`src/rtl/apb_pkg.sv`:
```
// Shared APB encodings used across the fabric (interconnect and completers).
package apb_pkg;

    typedef enum logic {
        PWRITE_READ  = 1'b0,
        PWRITE_WRITE = 1'b1
    } pwrite_t;

    typedef enum logic {
        PPROT1_SECURE    = 1'b0,
        PPROT1_NONSECURE = 1'b1
    } pprot1_t;

    typedef struct packed {
        logic    instr;
        pprot1_t nonsecure;
        logic    privileged;
    } pprot_t;

    typedef enum logic {
        PSLVERR_OKAY  = 1'b0,
        PSLVERR_ERROR = 1'b1
    } pslverr_t;

endpackage

```
`src/rtl/apb_reg_completer_pkg.sv`:
```
// Types and helpers for the APB register completer; the shared APB
// encodings (pwrite_t, pprot_t, pslverr_t) come from apb_pkg.
package apb_reg_completer_pkg;
    import apb_pkg::*;

    localparam int APB_DATA_W = 32;
    localparam int APB_STRB_W = 4;

    typedef enum logic [1:0] {
        IDLE = 2'd0,
        WAIT = 2'd1,
        RESP = 2'd2
    } apb_cmp_state_t;

    // Byte-lane merge: lanes with a set strobe take the new data.
    function automatic logic [APB_DATA_W-1:0] merge_strb(
        input logic [APB_DATA_W-1:0] cur,
        input logic [APB_DATA_W-1:0] wdata,
        input logic [APB_STRB_W-1:0] strb
    );
        logic [APB_DATA_W-1:0] res;
        res = cur;
        for (int b = 0; b < APB_STRB_W; b++) begin
            if (strb[b]) begin
                res[8*b +: 8] = wdata[8*b +: 8];
            end else begin
                res[8*b +: 8] = cur[8*b +: 8];
            end
        end
        return res;
    endfunction

endpackage

```
`src/rtl/apb_reg_bank.sv`:
```
// Register array for the APB completer: strobed writes, write-pulse
// generation and the read multiplexer.
module apb_reg_bank
    import apb_reg_completer_pkg::*;
#(
    parameter int NUM_REGS = 8,
    parameter int IDX_W    = 3
) (
    input  logic                           clk,
    input  logic                           rst,
    input  logic                           wr_en,
    input  logic [IDX_W-1:0]               wr_idx,
    input  logic [APB_DATA_W-1:0]          wr_data,
    input  logic [APB_STRB_W-1:0]          wr_strb,
    input  logic [IDX_W-1:0]               rd_idx,
    output logic [APB_DATA_W-1:0]          rd_data,
    output logic [NUM_REGS*APB_DATA_W-1:0] reg_q,
    output logic [NUM_REGS-1:0]            reg_wr
);

    logic [NUM_REGS-1:0][APB_DATA_W-1:0] regs_r;
    logic [NUM_REGS-1:0]                 wr_pulse_r;

    // Register storage and one-cycle write pulses.
    always_ff @(posedge clk) begin
        if (rst) begin
            regs_r     <= '0;
            wr_pulse_r <= '0;
        end else begin
            wr_pulse_r <= '0;
            if (wr_en) begin
                regs_r[wr_idx]     <= merge_strb(regs_r[wr_idx], wr_data, wr_strb);
                wr_pulse_r[wr_idx] <= 1'b1;
            end
        end
    end

    // Read mux; indices past the bank read as zero.
    always_comb begin
        rd_data = '0;
        if (32'(rd_idx) < NUM_REGS) begin
            rd_data = regs_r[rd_idx];
        end else begin
            rd_data = '0;
        end
    end

    assign reg_q  = regs_r;
    assign reg_wr = wr_pulse_r;

endmodule

```
`src/rtl/apb_reg_completer.sv`:
```
// APB4 completer over a bank of 32-bit registers with wait states and PSLVERR.
// Define APB_REG_COMPLETER_PROT_CHECK_EN to reject non-secure access to SECURE_MASK registers.
module apb_reg_completer
    import apb_pkg::*;
    import apb_reg_completer_pkg::*;
#(
    parameter int                  ADDR_W      = 12,
    parameter int                  NUM_REGS    = 8,
    parameter int                  WAIT_STATES = 0,
    parameter logic [NUM_REGS-1:0] SECURE_MASK = '0
) (
    input  logic                           pclk,
    input  logic                           preset,
    input  logic                           psel,
    input  logic                           penable,
    input  logic                           pwrite,
    input  logic [ADDR_W-1:0]              paddr,
    input  logic [APB_DATA_W-1:0]          pwdata,
    input  logic [APB_STRB_W-1:0]          pstrb,
    input  logic [2:0]                     pprot,
    output logic [APB_DATA_W-1:0]          prdata,
    output logic                           pready,
    output logic                           pslverr,
    output logic [NUM_REGS*APB_DATA_W-1:0] reg_q,
    output logic [NUM_REGS-1:0]            reg_wr
);

    localparam int IDX_W = (NUM_REGS > 1) ? $clog2(NUM_REGS) : 1;

    apb_cmp_state_t        state_r;
    logic [3:0]            cnt_r;
    logic [ADDR_W-1:0]     addr_r;
    pwrite_t               write_r;
    logic [APB_DATA_W-1:0] wdata_r;
    logic [APB_STRB_W-1:0] strb_r;
    logic                  pready_r;
    pslverr_t              pslverr_r;
    logic [APB_DATA_W-1:0] prdata_r;

    logic [31:0]           word_s;
    logic [IDX_W-1:0]      idx_s;
    logic                  range_err_s;
    logic                  sec_err_s;
    pslverr_t              err_s;
    logic                  commit_s;
    logic [APB_DATA_W-1:0] rd_data_s;

`ifdef APB_REG_COMPLETER_PROT_CHECK_EN
    pprot_t                prot_r;

    // Latched protection attributes for the secure-register check.
    always_ff @(posedge pclk) begin
        if (preset) begin
            prot_r <= '0;
        end else if (state_r == IDLE && psel && !penable) begin
            prot_r <= pprot_t'(pprot);
        end else begin
            prot_r <= prot_r;
        end
    end
`else
    logic unused_s;
    assign unused_s = ^{pprot, SECURE_MASK};
`endif

    // Address and protection decode from the latched setup-phase values.
    always_comb begin
        word_s      = 32'(addr_r[ADDR_W-1:2]);
        idx_s       = word_s[IDX_W-1:0];
        range_err_s = (addr_r[1:0] != 2'b00) || (word_s >= 32'(NUM_REGS));
`ifdef APB_REG_COMPLETER_PROT_CHECK_EN
        sec_err_s   = !range_err_s && (prot_r.nonsecure == PPROT1_NONSECURE) && SECURE_MASK[idx_s];
`else
        sec_err_s   = 1'b0;
`endif
        if (range_err_s || sec_err_s) begin
            err_s = PSLVERR_ERROR;
        end else begin
            err_s = PSLVERR_OKAY;
        end
        commit_s = (state_r == RESP) && (write_r == PWRITE_WRITE) && (err_s == PSLVERR_OKAY);
    end

    apb_reg_bank #(
        .NUM_REGS (NUM_REGS),
        .IDX_W    (IDX_W)
    ) u_bank (
        .clk     (pclk),
        .rst     (preset),
        .wr_en   (commit_s),
        .wr_idx  (idx_s),
        .wr_data (wdata_r),
        .wr_strb (strb_r),
        .rd_idx  (idx_s),
        .rd_data (rd_data_s),
        .reg_q   (reg_q),
        .reg_wr  (reg_wr)
    );

    // Transfer FSM; response outputs are registered and nonzero only in RESP.
    always_ff @(posedge pclk) begin
        if (preset) begin
            state_r   <= IDLE;
            cnt_r     <= 4'd0;
            addr_r    <= '0;
            write_r   <= PWRITE_READ;
            wdata_r   <= '0;
            strb_r    <= '0;
            pready_r  <= 1'b0;
            pslverr_r <= PSLVERR_OKAY;
            prdata_r  <= '0;
        end else begin
            case (state_r)
                IDLE: begin
                    pready_r  <= 1'b0;
                    pslverr_r <= PSLVERR_OKAY;
                    prdata_r  <= '0;
                    // penable without a preceding setup phase is ignored.
                    if (psel && !penable) begin
                        addr_r  <= paddr;
                        write_r <= pwrite_t'(pwrite);
                        wdata_r <= pwdata;
                        strb_r  <= pstrb;
                        cnt_r   <= 4'(WAIT_STATES);
                        state_r <= WAIT;
                    end else begin
                        state_r <= IDLE;
                    end
                end
                WAIT: begin
                    if (!psel) begin
                        state_r <= IDLE;
                    end else if (cnt_r == 4'd0) begin
                        pready_r  <= 1'b1;
                        pslverr_r <= err_s;
                        if (write_r == PWRITE_READ && err_s == PSLVERR_OKAY) begin
                            prdata_r <= rd_data_s;
                        end else begin
                            prdata_r <= '0;
                        end
                        state_r <= RESP;
                    end else begin
                        cnt_r <= cnt_r - 4'd1;
                    end
                end
                RESP: begin
                    pready_r  <= 1'b0;
                    pslverr_r <= PSLVERR_OKAY;
                    prdata_r  <= '0;
                    state_r   <= IDLE;
                end
                default: begin
                    pready_r  <= 1'b0;
                    pslverr_r <= PSLVERR_OKAY;
                    prdata_r  <= '0;
                    state_r   <= IDLE;
                end
            endcase
        end
    end

    assign pready  = pready_r;
    assign pslverr = pslverr_r;
    assign prdata  = prdata_r;

endmodule

```
`config.mk`:
```
export PLATFORM = ihp-sg13g2
export DESIGN_NAME = apb_reg_completer
export DESIGN_NICKNAME = d
export VERILOG_FILES = /design/src/rtl/apb_pkg.sv /design/src/rtl/apb_reg_completer_pkg.sv /design/src/rtl/apb_reg_bank.sv /design/src/rtl/apb_reg_completer.sv
export SDC_FILE = /design/constraint.sdc
export NUM_CORES = 1
export LEC_CHECK = 0
export ABC_AREA = 1
export BUFFER_PORTS_ARGS = -buffer_cell sg13g2_buf_4
export CAP_MARGIN = 25
export CORE_UTILIZATION = 58
export CTS_CLUSTER_DIAMETER = 60
export CTS_CLUSTER_SIZE = 5
export DETAILED_ROUTE_END_ITERATION = 10
export PLACE_DENSITY_LB_ADDON = 0.1
export SETUP_SLACK_MARGIN = 0.1
export SLEW_MARGIN = 5
export SYNTH_ARGS = -nofsm -noshare
export SYNTH_HDL_FRONTEND = slang
export SYNTH_HIERARCHICAL = 1
export SYNTH_SLANG_ARGS = --single-unit
export TNS_END_PERCENT = 50
```
`constraint.sdc`:
```
create_clock -name pclk -period 1.7 [get_ports pclk]
set_input_delay 0.34 -clock pclk [delete_from_list [all_inputs] [get_ports pclk]]
set_output_delay 0.34 -clock pclk [all_outputs]
set_load 0.01 [all_outputs]
```
`ihp-sg13g2_excerpts/config.mk`:
```
# From ihp-sg13g2/config.mk (excerpt)
# The design's config.mk overrides what is set with ?=.
export DONT_USE_CELLS += \
sg13g2_lgcp_1 \
sg13g2_sighold \
sg13g2_slgcp_1 \
sg13g2_dfrbp_2
export CORE_MARGIN ?= 17.5
export PLACE_DENSITY ?= 0.65
export MIN_ROUTING_LAYER    ?= Metal2
export MAX_ROUTING_LAYER    ?= Metal5
```
`ihp-sg13g2_excerpts/tech.lef`:
```
# From ihp-sg13g2/lef/sg13g2_tech.lef (excerpt)
LAYER Metal1
  TYPE ROUTING ;
  DIRECTION HORIZONTAL ;
  PITCH 0.42 ;
  WIDTH 0.16 ;
END Metal1
LAYER Metal2
  TYPE ROUTING ;
  DIRECTION VERTICAL ;
  PITCH 0.48 ;
  WIDTH 0.20 ;
END Metal2
LAYER Metal3
  TYPE ROUTING ;
  DIRECTION HORIZONTAL ;
  PITCH 0.42 ;
  WIDTH 0.20 ;
END Metal3
LAYER Metal4
  TYPE ROUTING ;
  DIRECTION VERTICAL ;
  PITCH 0.48 ;
  WIDTH 0.20 ;
END Metal4
LAYER Metal5
  TYPE ROUTING ;
  DIRECTION HORIZONTAL ;
  PITCH 0.42 ;
  WIDTH 0.20 ;
END Metal5
# From ihp-sg13g2/lef/sg13g2_stdcell.lef (excerpt)
SITE CoreSite
  CLASS CORE ;
  SIZE 0.48 BY 3.78 ;
END CoreSite
```
`ihp-sg13g2_excerpts/setRC.tcl`:
```
# From ihp-sg13g2/setRC.tcl (excerpt)
# kohm/um and pF/um, for estimates until the routed wires are extracted.
set_layer_rc -layer Metal2 -resistance 2.53519E-03 -capacitance 1.69121E-04
set_layer_rc -layer Metal3 -resistance 1.54329E-03 -capacitance 1.82832E-04
set_layer_rc -layer Metal4 -resistance 6.31424E-04 -capacitance 1.66454E-04
set_layer_rc -layer Metal5 -resistance 6.84051E-04 -capacitance 8.57431E-05
set_wire_rc -signal -resistance 2.07259E-03 -capacitance 1.73072E-04
set_wire_rc -clock -resistance 2.48603E-03 -capacitance 1.44812E-04
```
`ihp-sg13g2_excerpts/cells.lib`:
```
/* An excerpt, not the whole library; the values are those that the flow read. Cells: for some kinds
   of gate, the type with the most instances after synthesis (run 1). Some cells of the worst setup
   path after layout (run 1) are included. Some of that path's arcs have their delay table, in full.
   The other tables are samples, cut to their first index points. Other cells, attributes and tables
   are omitted. */
/* ihp-sg13g2/lib/sg13g2_stdcell_typ_1p20V_25C.lib */
library (sg13g2_stdcell_typ_1p20V_25C) {
  delay_model : table_lookup;
  capacitive_load_unit (1,pf);
  leakage_power_unit : "1pW";
  time_unit : "1ns";
  voltage_unit : "1V";
  nom_temperature : 25;
  nom_voltage : 1.2;
  operating_conditions (sg13g2_stdcell_typ_1p20V_25C) {
    process : 1;
    temperature : 25;
    voltage : 1.2;
  }
  power_lut_template (POWER_7x7ds1) {
    variable_1 : input_transition_time;
    variable_2 : total_output_net_capacitance;
  }
  lu_table_template (TIMING_DELAY_7x7ds1) {
    variable_1 : input_net_transition;
    variable_2 : total_output_net_capacitance;
  }
  power_lut_template (passive_POWER_7x1ds1) {
    variable_1 : input_transition_time;
  }
  cell (sg13g2_a21oi_2) {
    area : 14.5152;
    cell_leakage_power : 228.946;
    pin (Y) {
      direction : "output";
      function : "!((A1*A2)+B1)";
    }
    pin (A1) {
      direction : "input";
      capacitance : 0.00581304;
    }
    pin (A2) {
      direction : "input";
      capacitance : 0.00608028;
    }
    pin (B1) {
      direction : "input";
      capacitance : 0.00564011;
    }
  }
  cell (sg13g2_dfrbpq_1) {
    area : 48.9888;
    cell_leakage_power : 510.516;
    pin (Q) {
      direction : "output";
      function : "IQ";
    }
    pin (CLK) {
      direction : "input";
      capacitance : 0.00276968;
      internal_power () {
        rise_power (passive_POWER_7x1ds1) {
          index_1 ("0.0186, 0.0966");
          values ( \
            "0.0110468, 0.0106605" \
          );
        }
      }
    }
    pin (D) {
      direction : "input";
      capacitance : 0.00141962;
    }
    pin (RESET_B) {
      direction : "input";
      capacitance : 0.00508666;
    }
    ff (IQ,IQN) {
      clear : "RESET_B'";
      clocked_on : "CLK";
      next_state : "D";
    }
  }
  cell (sg13g2_nand3_1) {
    area : 9.072;
    pin (Y) {
      direction : "output";
      function : "!(A*B*C)";
      timing () {
        related_pin : "B";
        timing_sense : negative_unate;
        timing_type : combinational;
        cell_rise (TIMING_DELAY_7x7ds1) {
          index_1 ("0.0186, 0.0966, 0.174, 0.3294, 0.6408, 1.263, 2.5074");
          index_2 ("0.001, 0.0234, 0.039, 0.0648, 0.108, 0.18, 0.3");
          values ( \
            "0.0295372, 0.0930953, 0.136422, 0.208544, 0.327595, 0.527243, 0.85908", \
            "0.057047, 0.136423, 0.18092, 0.252667, 0.372284, 0.571684, 0.903882", \
            "0.0721303, 0.171405, 0.220565, 0.294749, 0.414805, 0.614123, 0.946171", \
            "0.0919035, 0.226326, 0.287454, 0.373062, 0.500542, 0.702267, 1.03455", \
            "0.116275, 0.306293, 0.388494, 0.499949, 0.652717, 0.873069, 1.21365", \
            "0.142293, 0.409546, 0.527117, 0.676919, 0.880621, 1.15463, 1.53984", \
            "0.164137, 0.535143, 0.703779, 0.922972, 1.20536, 1.57533, 2.06682" \
          );
        }
      }
    }
    pin (A) {
      direction : "input";
      capacitance : 0.00287977;
    }
    pin (B) {
      direction : "input";
      capacitance : 0.00300949;
    }
    pin (C) {
      direction : "input";
      capacitance : 0.00297917;
    }
  }
  cell (sg13g2_nor2_2) {
    area : 10.8864;
    pin (Y) {
      direction : "output";
      function : "!(A+B)";
      timing () {
        related_pin : "A";
        timing_sense : negative_unate;
        timing_type : combinational;
        cell_rise (TIMING_DELAY_7x7ds1) {
          index_1 ("0.0186, 0.0966, 0.174, 0.3294, 0.6408, 1.263, 2.5074");
          index_2 ("0.001, 0.0234, 0.039, 0.0648, 0.108, 0.18, 0.3");
          values ( \
            "0.0393946, 0.106203, 0.15156, 0.226241, 0.351065, 0.55913, 0.905332", \
            "0.0627281, 0.136898, 0.183051, 0.258155, 0.383367, 0.591488, 0.938075", \
            "0.0745904, 0.16073, 0.209575, 0.286174, 0.411712, 0.620061, 0.966714", \
            "0.0886413, 0.198483, 0.254663, 0.338018, 0.468399, 0.678387, 1.02547", \
            "0.103554, 0.253653, 0.325128, 0.424193, 0.570256, 0.792368, 1.14477", \
            "0.12346, 0.326083, 0.422011, 0.551189, 0.728166, 0.984079, 1.36435", \
            "0.151259, 0.4223, 0.551574, 0.725507, 0.961217, 1.27751, 1.72753" \
          );
        }
      }
    }
    pin (A) {
      direction : "input";
      capacitance : 0.00580332;
    }
    pin (B) {
      direction : "input";
      capacitance : 0.00560432;
    }
  }
  cell (sg13g2_o21ai_1) {
    area : 9.072;
    cell_leakage_power : 126.64;
    pin (Y) {
      direction : "output";
      function : "!((A1+A2)*B1)";
      internal_power () {
        related_pin : "B1";
        rise_power (POWER_7x7ds1) {
          index_1 ("0.0186, 0.0966");
          index_2 ("0.001, 0.0234");
          values ( \
            "0.00172614, 0.00224959", \
            "0.00156982, 0.00200902" \
          );
        }
      }
    }
    pin (A1) {
      direction : "input";
      capacitance : 0.00337155;
    }
    pin (A2) {
      direction : "input";
      capacitance : 0.0033406;
    }
    pin (B1) {
      direction : "input";
      capacitance : 0.00320963;
    }
  }
}
```
Use of the excerpt's cells after synthesis (run 1)
{ "synth_cells_by_type": {"columns": ["lib_cell", "count", "total_area_um2"], "rows": [
  ["o21ai_1", 488, 4427.1],
  ["dfrbpq_1", 353, 17293.0],
  ["a21oi_2", 251, 3643.3],
  ["nand3_1", 182, 1651.1],
  ["nor2_2", 46, 500.8],
  ["other types (22)", 1135, 10960.5],
  ["all cells", 2455, 38475.8]
]} }

Worst setup path after layout (run 1), arc by arc
Loads are pin plus wire capacitance. Wire resistance can move a delay away from a plain table lookup.
{ "layout_launch": {"kind": "reg-to-reg", "launch_clk_at_ns": 0.3998} }
{ "layout_arcs": {"columns": ["lib_cell", "arc", "edge_in_out", "wire_delay_in_ns", "input_transition_ns", "fanout", "load_pF", "arc_delay_ns"], "rows": [
  ["dfrbpq_2", "CLK to Q", "rise to fall", 0.0000, 0.0227, 7, 0.0698, 0.2557],
  ["buf_1", "A to X", "fall to fall", 0.0023, 0.1155, 3, 0.0168, 0.1304],
  ["nor2_2", "A to Y", "fall to rise", 0.0001, 0.0617, 5, 0.0410, 0.1741],
  ["buf_1", "A to X", "rise to rise", 0.0007, 0.1815, 8, 0.0561, 0.2620],
  ["nand3_1", "A to Y", "rise to fall", 0.0029, 0.2332, 1, 0.0067, 0.1399],
  ["nand2_2", "A to Y", "fall to rise", 0.0000, 0.1087, 1, 0.0110, 0.0608],
  ["nor2_2", "B to Y", "rise to fall", 0.0002, 0.0472, 1, 0.0080, 0.0377],
  ["nand3_1", "B to Y", "fall to rise", 0.0001, 0.0317, 1, 0.0075, 0.0534],
  ["nand2_2", "A to Y", "rise to fall", 0.0001, 0.0607, 8, 0.0681, 0.1956],
  ["a21oi_2", "A1 to Y", "fall to rise", 0.0014, 0.2079, 1, 0.0044, 0.0959]
]} }
{ "layout_path_end": {"t_arrival_ns": 1.8133, "required_ns": 1.9745, "slack_ns": 0.1612} }

==> results.yml, run 1 <==
cells_and_area:
  final_cell_mix: "488 x o21ai_1, 379 x buf_4, 353 x tiehi"
  fillers: 2660
  antenna_cells: 0
  utilization_pct: 77.8
  fin_cells: 3387
  multi_input_comb_area_sq_um: 16800
  final_nets: 3432
  layout_commonest_cell: "o21ai_1"
  drive_gt1_share_pct: 30.5
  final-seq-area_sq_um: 17300
  syn_to_final_growth_pct: 31.8
timing:
  max_freq_mhz: 650
  final-setup-viol-count: 0
  maxSlewViolCount: 0
  hold_ws_ns: 0.0991
  max-slew-margin-rel_pct: 87.5
  drv_fanout: 1
  tns_ns: 0
  finClkSkew_ns: 0.0170
  hold_viol_final: 0
  rsz0062_at_grt: "true"
  min_period_ns: 1.54
  layout_worst_path_cycle_share_pct: 90.5
  worst_slew_pin_slew_ns: 0.313
synth:
  synthTopCellsByArea: "dfrbpq_1 45%, o21ai_1 12%, a21oi_2 9.5%, buf_8 4.7%, nand3_1 4.3%"
  synth_ff_type: "dfrbpq_1"
  syn_area_per_cell_sq_um: 15.7
  yosys_register_bits: 353
  synth_area_sq_um: 38500
  yosysTopAreaCell: "dfrbpq_1"
  netlist-cell-type-count: 27
  yosysSeqAreaShare_pct: 44.9
  netlist.area_leader.share_pct: 44.9
  syn_inst: 2455
  yosysWarnings: 4
floorplan:
  rows: 67
  fp.dieH_microns: 293
  dieWidth_microns: 293
  dieArea_sq_um: 85600
  taps: 0
  pin_count: 354
  core-area_sq_um: 65200
  start_util_pct: 59.0
drt:
  routed_wl_microns: 107000
  drc: 0
  final_antenna_net_count: 0
  wl_per_cell_microns: 31.6
  dr.pass1.iters: 5
  via_count: 21000
  viasPerCell: 6.20
  drt-initial-drc-count: 1854
place:
  gp_congestion: 0.555
  dp_cells: 3260
  port_buffers: 350
  dp_hpwl_microns: 83700
cts:
  cts_made_buffers: 89
  cts_tree: "done"
  clk_path_buf_depth: 3
  clkLatencyLatePin_ns: 0.41
  clock_sinks: 353
  clock-root-buffer: "buf_8"
  cts.clk_slew.worst_paths_ns: 0.02
  htree_levels: 4
worst_setup_path:
  cp-start-kind: "flip-flop"
  crit_path_top_delay_cell: "dfrbpq_2"
  crit_chain: "buf_1 > nor2_2 > buf_1 > nand3_1 > nand2_2 > nor2_2 > nand3_1 > nand2_2 > a21oi_2"
  path_class: "flip-flop to flip-flop"
  cp_max_fo: 8
  worstPathArrival_ns: 1.81
  cp-end-kind: "flip-flop"
  cpPeakStageDelay_ns: 0.26
  cp.required_ns: 1.97
power:
  clockPowerShare_pct: 47.0
  internal_power_mw: 20.1
  power.density_nw_per_um2: 481
  pwr-share-comb_pct: 6.1
  seqPwrFrac_pct: 46.9
  leakagePower_nw: 1370
  peakVddDrop_uv: 16000
  switching_share_pct: 17.6
  netSwitchingPower_mw: 4.30
grt:
  grt_pass1_wl_microns: 156000
  grt_pass1_vias: 20100
  antenna_found_initial: 0
  grt_usage_pct: 15.9
  grt_max_degree: 17
  grt.overflow.total: 0
flow_run:
  maxCapViolCount: 0
run_status:
  violations: "max-fanout violations"
  status: "complete, but fails checks"
worst_hold_path:
  hp-class: "input pin to flip-flop"
## state kept, by name, summed over array words and instances (netlist names)
| register | flops |
|---|---|
| cnt_r | 4 |
| pslverr | 1 |
| u_bank/reg_wr | 8 |
| addr_r | 12 |
| write_r | 1 |
| strb_r | 4 |
| pready | 1 |
| u_bank/reg_q | 256 |
| prdata | 32 |
| wdata_r | 32 |
| state_r | 2 |
## path summary, 6_finish.rpt
check,start,endpoint,slack (ns),cells past startpoint
setup / recovery,addr_r[3],u_bank/reg_q[136],0.16,9
setup reg to reg,addr_r[3],u_bank/reg_q[136],0.16,9
hold / removal,preset,state_r[0],0.1,2
hold reg to reg,wdata_r[11],wdata_r[11],0.29,2
## per-stage QoR
stage	area (sq um)	power [mW]	setup slack [ns]
6_report	50700	24.4	0.161
4_1_cts	50300	24.3	0.0939
5_1_grt	50700	24.9	0.0312
2_1_floorplan	41000	12.6	0.281
3_3_place_gp	45800	12.8	0.0628
3_5_place_dp	45800	12.9	0.0350
## power groups by stage
stage,Combinational (mW),Clock [mW],Sequential (mW)
2_1_floorplan,1.12,0,11.5
3_3_place_gp,1.34,0,11.5
3_5_place_dp,1.38,0,11.5
4_1_cts,1.39,11.4,11.4
5_1_grt,1.62,11.8,11.4
6_report,1.49,11.5,11.4
## area by class of cell
cell class	count	share of cell area, %
Sequential cell	353	34.1
Tie cell	353	5.05
Clock inverter	5	0.0608
Clock buffer	97	8.64
Multi-Input combinational cell	1701	33.1
Inverter	149	1.73
Timing Repair Buffer	729	17.3
## kinds of logic (layout without fill, tap and decap cells)
logic type      Yosys count  in the layout  synth area share [%]
mux                      23             23                  1.08
other cells               2            353                0.0377
buf+inv                 399            980                  11.5
flops                   353            353                  44.9
simple gates            755            755                  17.1
compound gates          923            923                  25.4
## synth_stat cells (5+ instances only)
cell	count
o21ai_1	488
dfrbpq_1	353
a21oi_2	251
nand2_1	213
nand3_1	182
a21oi_1	170
inv_1	134
nor2_1	117
nand2_2	109
buf_8	76
buf_1	74
buf_2	66
nor2_2	46
nand2b_1	42
nor2b_1	34
buf_4	30
mux2_1	23
a22oi_1	9
inv_2	8
nor3_1	7
inv_4	6
a21o_1	5
## routing by layer
| layer | global-route usage [%] | routed length (microns) |
|---|---|---|
| Metal2 | 39.5 | 52900 |
| Metal3 | 23.6 | 44100 |
| Metal4 | 2.24 | 9770 |
| Metal5 | 0.0363 | 279 |
## worst max-delay path: cells and delay by family (launching register included)
kind	cells	cell delay (ns)
simple gates	6	0.66
buf+inv	2	0.39
flops	1	0.26
compound gates	1	0.10
## repair_timing
action / CTS / global route
setup buffers: 4 / 21
endpoints found under the setup margin: 165 / 255
hold buffers: 0 / 0
pin swaps: 2 / 5
endpoints found under the hold margin: 0 / 0
resized for setup: 6 / 33
Power figures use the tool's default switching activity.
==> run 2: changes to the inputs <==
--- a/config.mk
+++ b/config.mk
@@ -7,7 +7,8 @@
 export LEC_CHECK = 0
 export ABC_AREA = 1
 export BUFFER_PORTS_ARGS = -buffer_cell sg13g2_buf_4
-export CAP_MARGIN = 25
+export CAP_MARGIN = 0
+export CORE_MARGIN = 18
 export CORE_UTILIZATION = 58
 export CTS_CLUSTER_DIAMETER = 60
 export CTS_CLUSTER_SIZE = 5
==> constraint.sdc (replaced) <==
create_clock -name pclk -period 1.7 [get_ports pclk]
set_input_delay 0.34 -clock pclk [delete_from_list [all_inputs] [get_ports pclk]]
set_output_delay 0.34 -clock pclk [all_outputs]
set_load 0.05 [all_outputs]
==> run 2 against run 1 <==
  * The run still ends with max-fanout violations unresolved
  * Setup slack got worse by 0.0017 ns
  * Routed wire length is 1.3% higher
  * Highest routed layer unchanged
  * Combinational power grew 3%
  * Die area up 0.68%
  * Via count grew 1.1%
  * Count of clock-buffer cells in the layout is 2 higher
  * Register-to-register slack about the same
  * First-iteration DRC count decreased by 1.4%
  * Flip-flop and latch count unchanged
  * Global-route usage grew 0.20 points
  * Clock power is essentially flat
  * Final cell count is 0.35% higher
==> results.yml, run 2 (synthesis gave the netlist of run 1 again) <==
run_status:
  status: "complete, but fails checks"
  violations: "max-fanout violations"
cts:
  cts.clk_slew.worst_paths_ns: 0.02
  cts_made_buffers: 90
  cts_tree: "done"
  htree_levels: 4
  clkLatencyLatePin_ns: 0.41
  clock-root-buffer: "buf_8"
  clk_path_buf_depth: 3
  clock_sinks: 353
  postCtsHoldBufs: 0
timing:
  maxSlewViolCount: 0
  finClkSkew_ns: 0.00731
  rsz0062_at_grt: "true"
  drv_fanout: 1
  setup_ws_ns: 0.159
  hold_ws_ns: 0.0929
  max_freq_mhz: 649
  final-setup-viol-count: 0
  hold_viol_final: 0
  worst_slew_pin_slew_ns: 0.459
  max-slew-margin-rel_pct: 81.7
  layout_worst_path_cycle_share_pct: 90.6
  min_period_ns: 1.54
cells_and_area:
  largest_reg_flops: 256
  antenna_cells: 0
  utilization_pct: 78.3
  layout_commonest_cell: "o21ai_1"
  fillers: 2628
  multi_input_comb_area_sq_um: 16800
  syn_to_final_growth_pct: 32.5
  final_cell_mix: "488 x o21ai_1, 388 x buf_4, 353 x tiehi"
  drive_gt1_share_pct: 31.5
  final_nets: 3443
  final-seq-area_sq_um: 17300
grt:
  grt_usage_pct: 16.1
  grt_pass1_vias: 20300
  grt.overflow.total: 0
  grt_pass1_wl_microns: 159000
  antenna_found_initial: 0
  grt_max_degree: 17
worst_setup_path:
  crit-reg2reg-launch: "addr_r[4]"
  cp_max_fo: 8
  cp.required_ns: 1.98
  path_class: "flip-flop to flip-flop"
  crit_path_start: "addr_r[4]"
  worst_r2r_path_depth: 11
  cp-start-kind: "flip-flop"
  cp-endpoint: "prdata[15]"
  worstPathArrival_ns: 1.82
  rrSetupSlack_ns: 0.16
  cp-end-kind: "flip-flop"
  timing.rr.end: "prdata[15]"
place:
  dp_hpwl_microns: 84300
  place_ws_ns: -0.165
  gp_congestion: 0.551
  port_buffers: 350
floorplan:
  pin_count: 354
  fp.dieH_microns: 294
  dieArea_sq_um: 86200
  rows: 67
  start_util_pct: 59.0
  core-area_sq_um: 65200
  dieWidth_microns: 294
  taps: 0
drt:
  routed_wl_microns: 108000
  drc: 0
  dr.pass1.iters: 5
  viasPerCell: 6.25
  wl_per_cell_microns: 31.9
  drt-initial-drc-count: 1828
  final_antenna_net_count: 0
  via_count: 21200
power:
  power.density_nw_per_um2: 480
  peakVddDrop_uv: 12800
  leakagePower_nw: 1350
worst_hold_path:
  hp-class: "input pin to flip-flop"
flow_run:
  maxCapViolCount: 0
==> run 2: per-stage QoR <==
stage	power (mW)	cell area (sq um)	instances	TNS, ns
after floorplan	12.6	41000	2806	0
after global placement	12.9	45800	3266	0
after detailed placement	12.9	45900	3267	-4.47
after CTS	24.4	50500	3383	0
after global routing	25.0	51000	3399	0
final	24.5	51000	3399	0
==> run 2: repair_timing <==
item,CTS,global route
pin swaps,3,5
gates resized for setup,20,53
endpoints found under the hold margin,0,0
setup buffers,12,16
setup endpoints to repair,262,266
==> run 2: area by class of cell <==
class | instances | area share (%)
Clock inverter | 5 | 0.0569
Timing Repair Buffer | 739 | 17.7
Multi-Input combinational cell | 1701 | 32.9
Sequential cell | 353 | 33.9
Clock buffer | 99 | 8.68
Inverter | 149 | 1.73
Tie cell | 353 | 5.02
==> run 2: critical path: stages (launching register included) <==
cell and delay (ns):
dfrbpq_2 0.22, buf_8 0.11, buf_8 0.07, buf_4 0.12, buf_1 0.10, nand2_1 0.06, o21ai_1 0.05, a22oi_1 0.09
o21ai_1 0.26, nor2b_2 0.18, nand3_1 0.08, a21oi_1 0.08
==> run 2: per-layer routing <==
layer	wire (microns)	track usage, %	part of all wire, %	up-vias
Metal1	-	-	-	10100
Metal4	11200	2.78	10	37
Metal3	44700	23.8	41	1296
Metal5	261	0	0.24	-
Metal2	52400	39.6	48	9799
==> run 2: worst min path at each step <==
stage,slack [ns],from,cells past startpoint,endpoint
floorplan,0.26,strb_r[0],2,strb_r[0]
global placement,0.27,wdata_r[21],2,wdata_r[21]
detailed placement,0.28,wdata_r[21],2,wdata_r[21]
CTS,0.06,preset,2,state_r[0]
global route,0.05,preset,2,state_r[0]
finish,0.09,preset,2,state_r[0]
==> run 2: where the power goes <==
group | switching [mW] | internal (mW) | total [mW]
combinational | 1.03 | 0.514 | 1.54
sequential | 0.0493 | 11.4 | 11.4
clock | 3.22 | 8.31 | 11.5
total | 4.30 | 20.2 | 24.5
==> run 3: changes to the inputs <==
--- a/config.mk
+++ b/config.mk
@@ -13,7 +13,7 @@
 export CTS_CLUSTER_DIAMETER = 60
 export CTS_CLUSTER_SIZE = 5
 export DETAILED_ROUTE_END_ITERATION = 10
-export PLACE_DENSITY_LB_ADDON = 0.1
+export PLACE_DENSITY = 0.89
 export SETUP_SLACK_MARGIN = 0.1
 export SLEW_MARGIN = 5
 export SYNTH_ARGS = -nofsm -noshare
==> run 3 against run 2 <==
  * Die area stayed put
  * Critical path type unchanged
  * Critical endpoint is now prdata[3]
  * Highest routed layer unchanged
  * The run still ends with max-fanout violations unresolved
  * Power decreased by 0.25%
  * Register-to-register slack worse by 0.04 ns
  * Critical path depth up 1
==> results.yml, run 3 (synthesis gave the netlist of run 1 again) <==
run_status:
  status: "complete, but fails checks"
  violations: "max-fanout violations"
worst_setup_path:
  cp-end-kind: "flip-flop"
  crit_path_top_delay_cell: "dfrbpq_2"
  path_delay_family: "buffers and inverters"
  cpPeakStageDelay_ns: 0.22
  crit_chain: "inv_2 > buf_8 > buf_8 > buf_2 > buf_2 > a21oi_1 > o21ai_1 > o21ai_1 > mux2_1 > nor2b_1 > nand3_1 > a21oi_1"
  rrSetupSlack_ns: 0.12
  worst_r2r_path_depth: 12
  path_class: "flip-flop to flip-flop"
  critPathBufInv: 5
  crit-reg2reg-launch: "addr_r[4]"
  timing.rr.end: "prdata[3]"
  cp_max_fo: 8
  worstPathArrival_ns: 1.86
  cp-start-kind: "flip-flop"
  cp.required_ns: 1.97
drt:
  dr.pass1.iters: 5
  via_count: 22100
  drc: 0
  drt-initial-drc-count: 2457
  viasPerCell: 6.51
  wl_per_cell_microns: 33.3
  final_antenna_net_count: 0
  routed_wl_microns: 113000
cells_and_area:
  final_cell_mix: "488 x o21ai_1, 368 x buf_4, 353 x tiehi"
  fillers: 2482
  layout_commonest_cell: "o21ai_1"
  antenna_cells: 0
  utilization_pct: 77.9
  largest_reg_flops: 256
  postLayoutCellArea_sq_um: 50800
  drive_gt1_share_pct: 30.4
  syn_to_final_growth_pct: 31.9
  final_nets: 3436
timing:
  hold_viol_final: 0
  worst_slew_pin_slew_ns: 0.281
  rsz0062_at_grt: "true"
  maxSlewViolCount: 0
  finClkSkew_ns: 0.0150
  final-setup-viol-count: 0
  setup_ws_ns: 0.116
  tns_ns: 0
  max-slew-margin-rel_pct: 88.8
  min_period_ns: 1.58
  max_freq_mhz: 631
  drv_fanout: 1
  layout_worst_path_cycle_share_pct: 93.2
floorplan:
  core-area_sq_um: 65200
  start_util_pct: 59.0
  taps: 0
  fp.dieH_microns: 294
  dieWidth_microns: 294
  rows: 67
  dieArea_sq_um: 86200
  pin_count: 354
power:
  seqPwrFrac_pct: 46.7
  switching_share_pct: 17.8
  netSwitchingPower_mw: 4.35
  internal_power_mw: 20.1
  pwr-share-comb_pct: 6.3
  power.density_nw_per_um2: 481
  peakVddDrop_uv: 12700
  finalPower_mw: 24.4
  clockPowerShare_pct: 47.0
  leakagePower_nw: 1400
grt:
  antenna_found_initial: 0
  grt.overflow.total: 0
  grt_usage_pct: 16.6
  grt_pass1_wl_microns: 164000
  grt_max_degree: 17
  grt_pass1_vias: 20600
worst_hold_path:
  worstHoldPathCells: 2
  hold_start: "preset"
  hold_end: "cnt_r[1]"
  hp-class: "input pin to flip-flop"
place:
  placed_cell_area_sq_um: 46100
  dp_hpwl_microns: 85800
  port_buffers: 350
  place_ws_ns: 0.00426
  gp_congestion: 0.580
cts:
  clkLatencyLatePin_ns: 0.41
  clock_sinks: 353
  cts_tree: "done"
  postCtsHoldBufs: 0
  htree_levels: 4
  clock-root-buffer: "buf_8"
  cts.clk_slew.worst_paths_ns: 0.02
  cts_made_buffers: 89
  clk_path_buf_depth: 3
flow_run:
  maxCapViolCount: 0
run 3: changes by cell type in the layout (fill, tap and decap cells not counted):
cell,before,now
buf_1,208,231
buf_4,388,368
buf_2,103,91
mux2_1,18,23
mux2_2,5,0
nor2b_1,32,34
nor2b_2,2,0
buf_8,43,44
dfrbpq_1,350,351
dfrbpq_2,3,2
inv_1,137,136
inv_4,8,9
run 3: timing repair:
| action | CTS | global route |
|---|---|---|
| endpoints found under the setup margin | 236 | 266 |
| resized for setup | 13 | 26 |
| setup buffers | 8 | 7 |
| gates cloned | 0 | 0 |
| pin swaps | 3 | 4 |
run 3: per-stage QoR:
step / std cells / hold WS [ns]
after floorplan: 2806 / 0.263
after global placement: 3272 / 0.274
after detailed placement: 3274 / 0.277
after CTS: 3384 / 0.0759
after global routing: 3391 / 0.0560
final: 3391 / 0.107
run 3: worst max-delay path by stage:
stage	from	to	slack [ns]	cells past startpoint
finish	addr_r[4]	prdata[3]	0.12	12
global route	addr_r[11]	u_bank/reg_q[70]	0.03	10
CTS	addr_r[3]	u_bank/reg_q[104]	0.08	9
detailed placement	addr_r[4]	u_bank/reg_q[250]	0.004	10
global placement	addr_r[4]	u_bank/reg_q[22]	0.004	10
floorplan	addr_r[8]	u_bank/reg_q[16]	0.28	12
run 3: power groups by stage:
stage | Sequential (mW) | Clock, mW | Combinational (mW)
after floorplan | 11.5 | 0 | 1.12
after global placement | 11.5 | 0 | 1.36
after detailed placement | 11.5 | 0 | 1.42
after CTS | 11.4 | 11.4 | 1.45
after global routing | 11.4 | 11.8 | 1.64
final | 11.4 | 11.5 | 1.53
run 3: metal layers:
layer	vias to the layer above	GRT usage, %	wire length [microns]
Metal5	-	0	285
Metal1	10100	-	-
Metal2	10200	42.2	53400
Metal3	1759	23.8	45400
Metal4	38	2.57	14000
run 3: cell type report:
cell class	count	area (sq um)	share of cell area, %
tie cells	353	2560	5.05
repair buffers	733	8860	17.4
clock buffers	97	4380	8.62
multi-input cells	1701	16800	33.0
inverters	149	884	1.74
flip-flops and latches	353	17300	34.1
clock inverters	5	30.8	0.0608
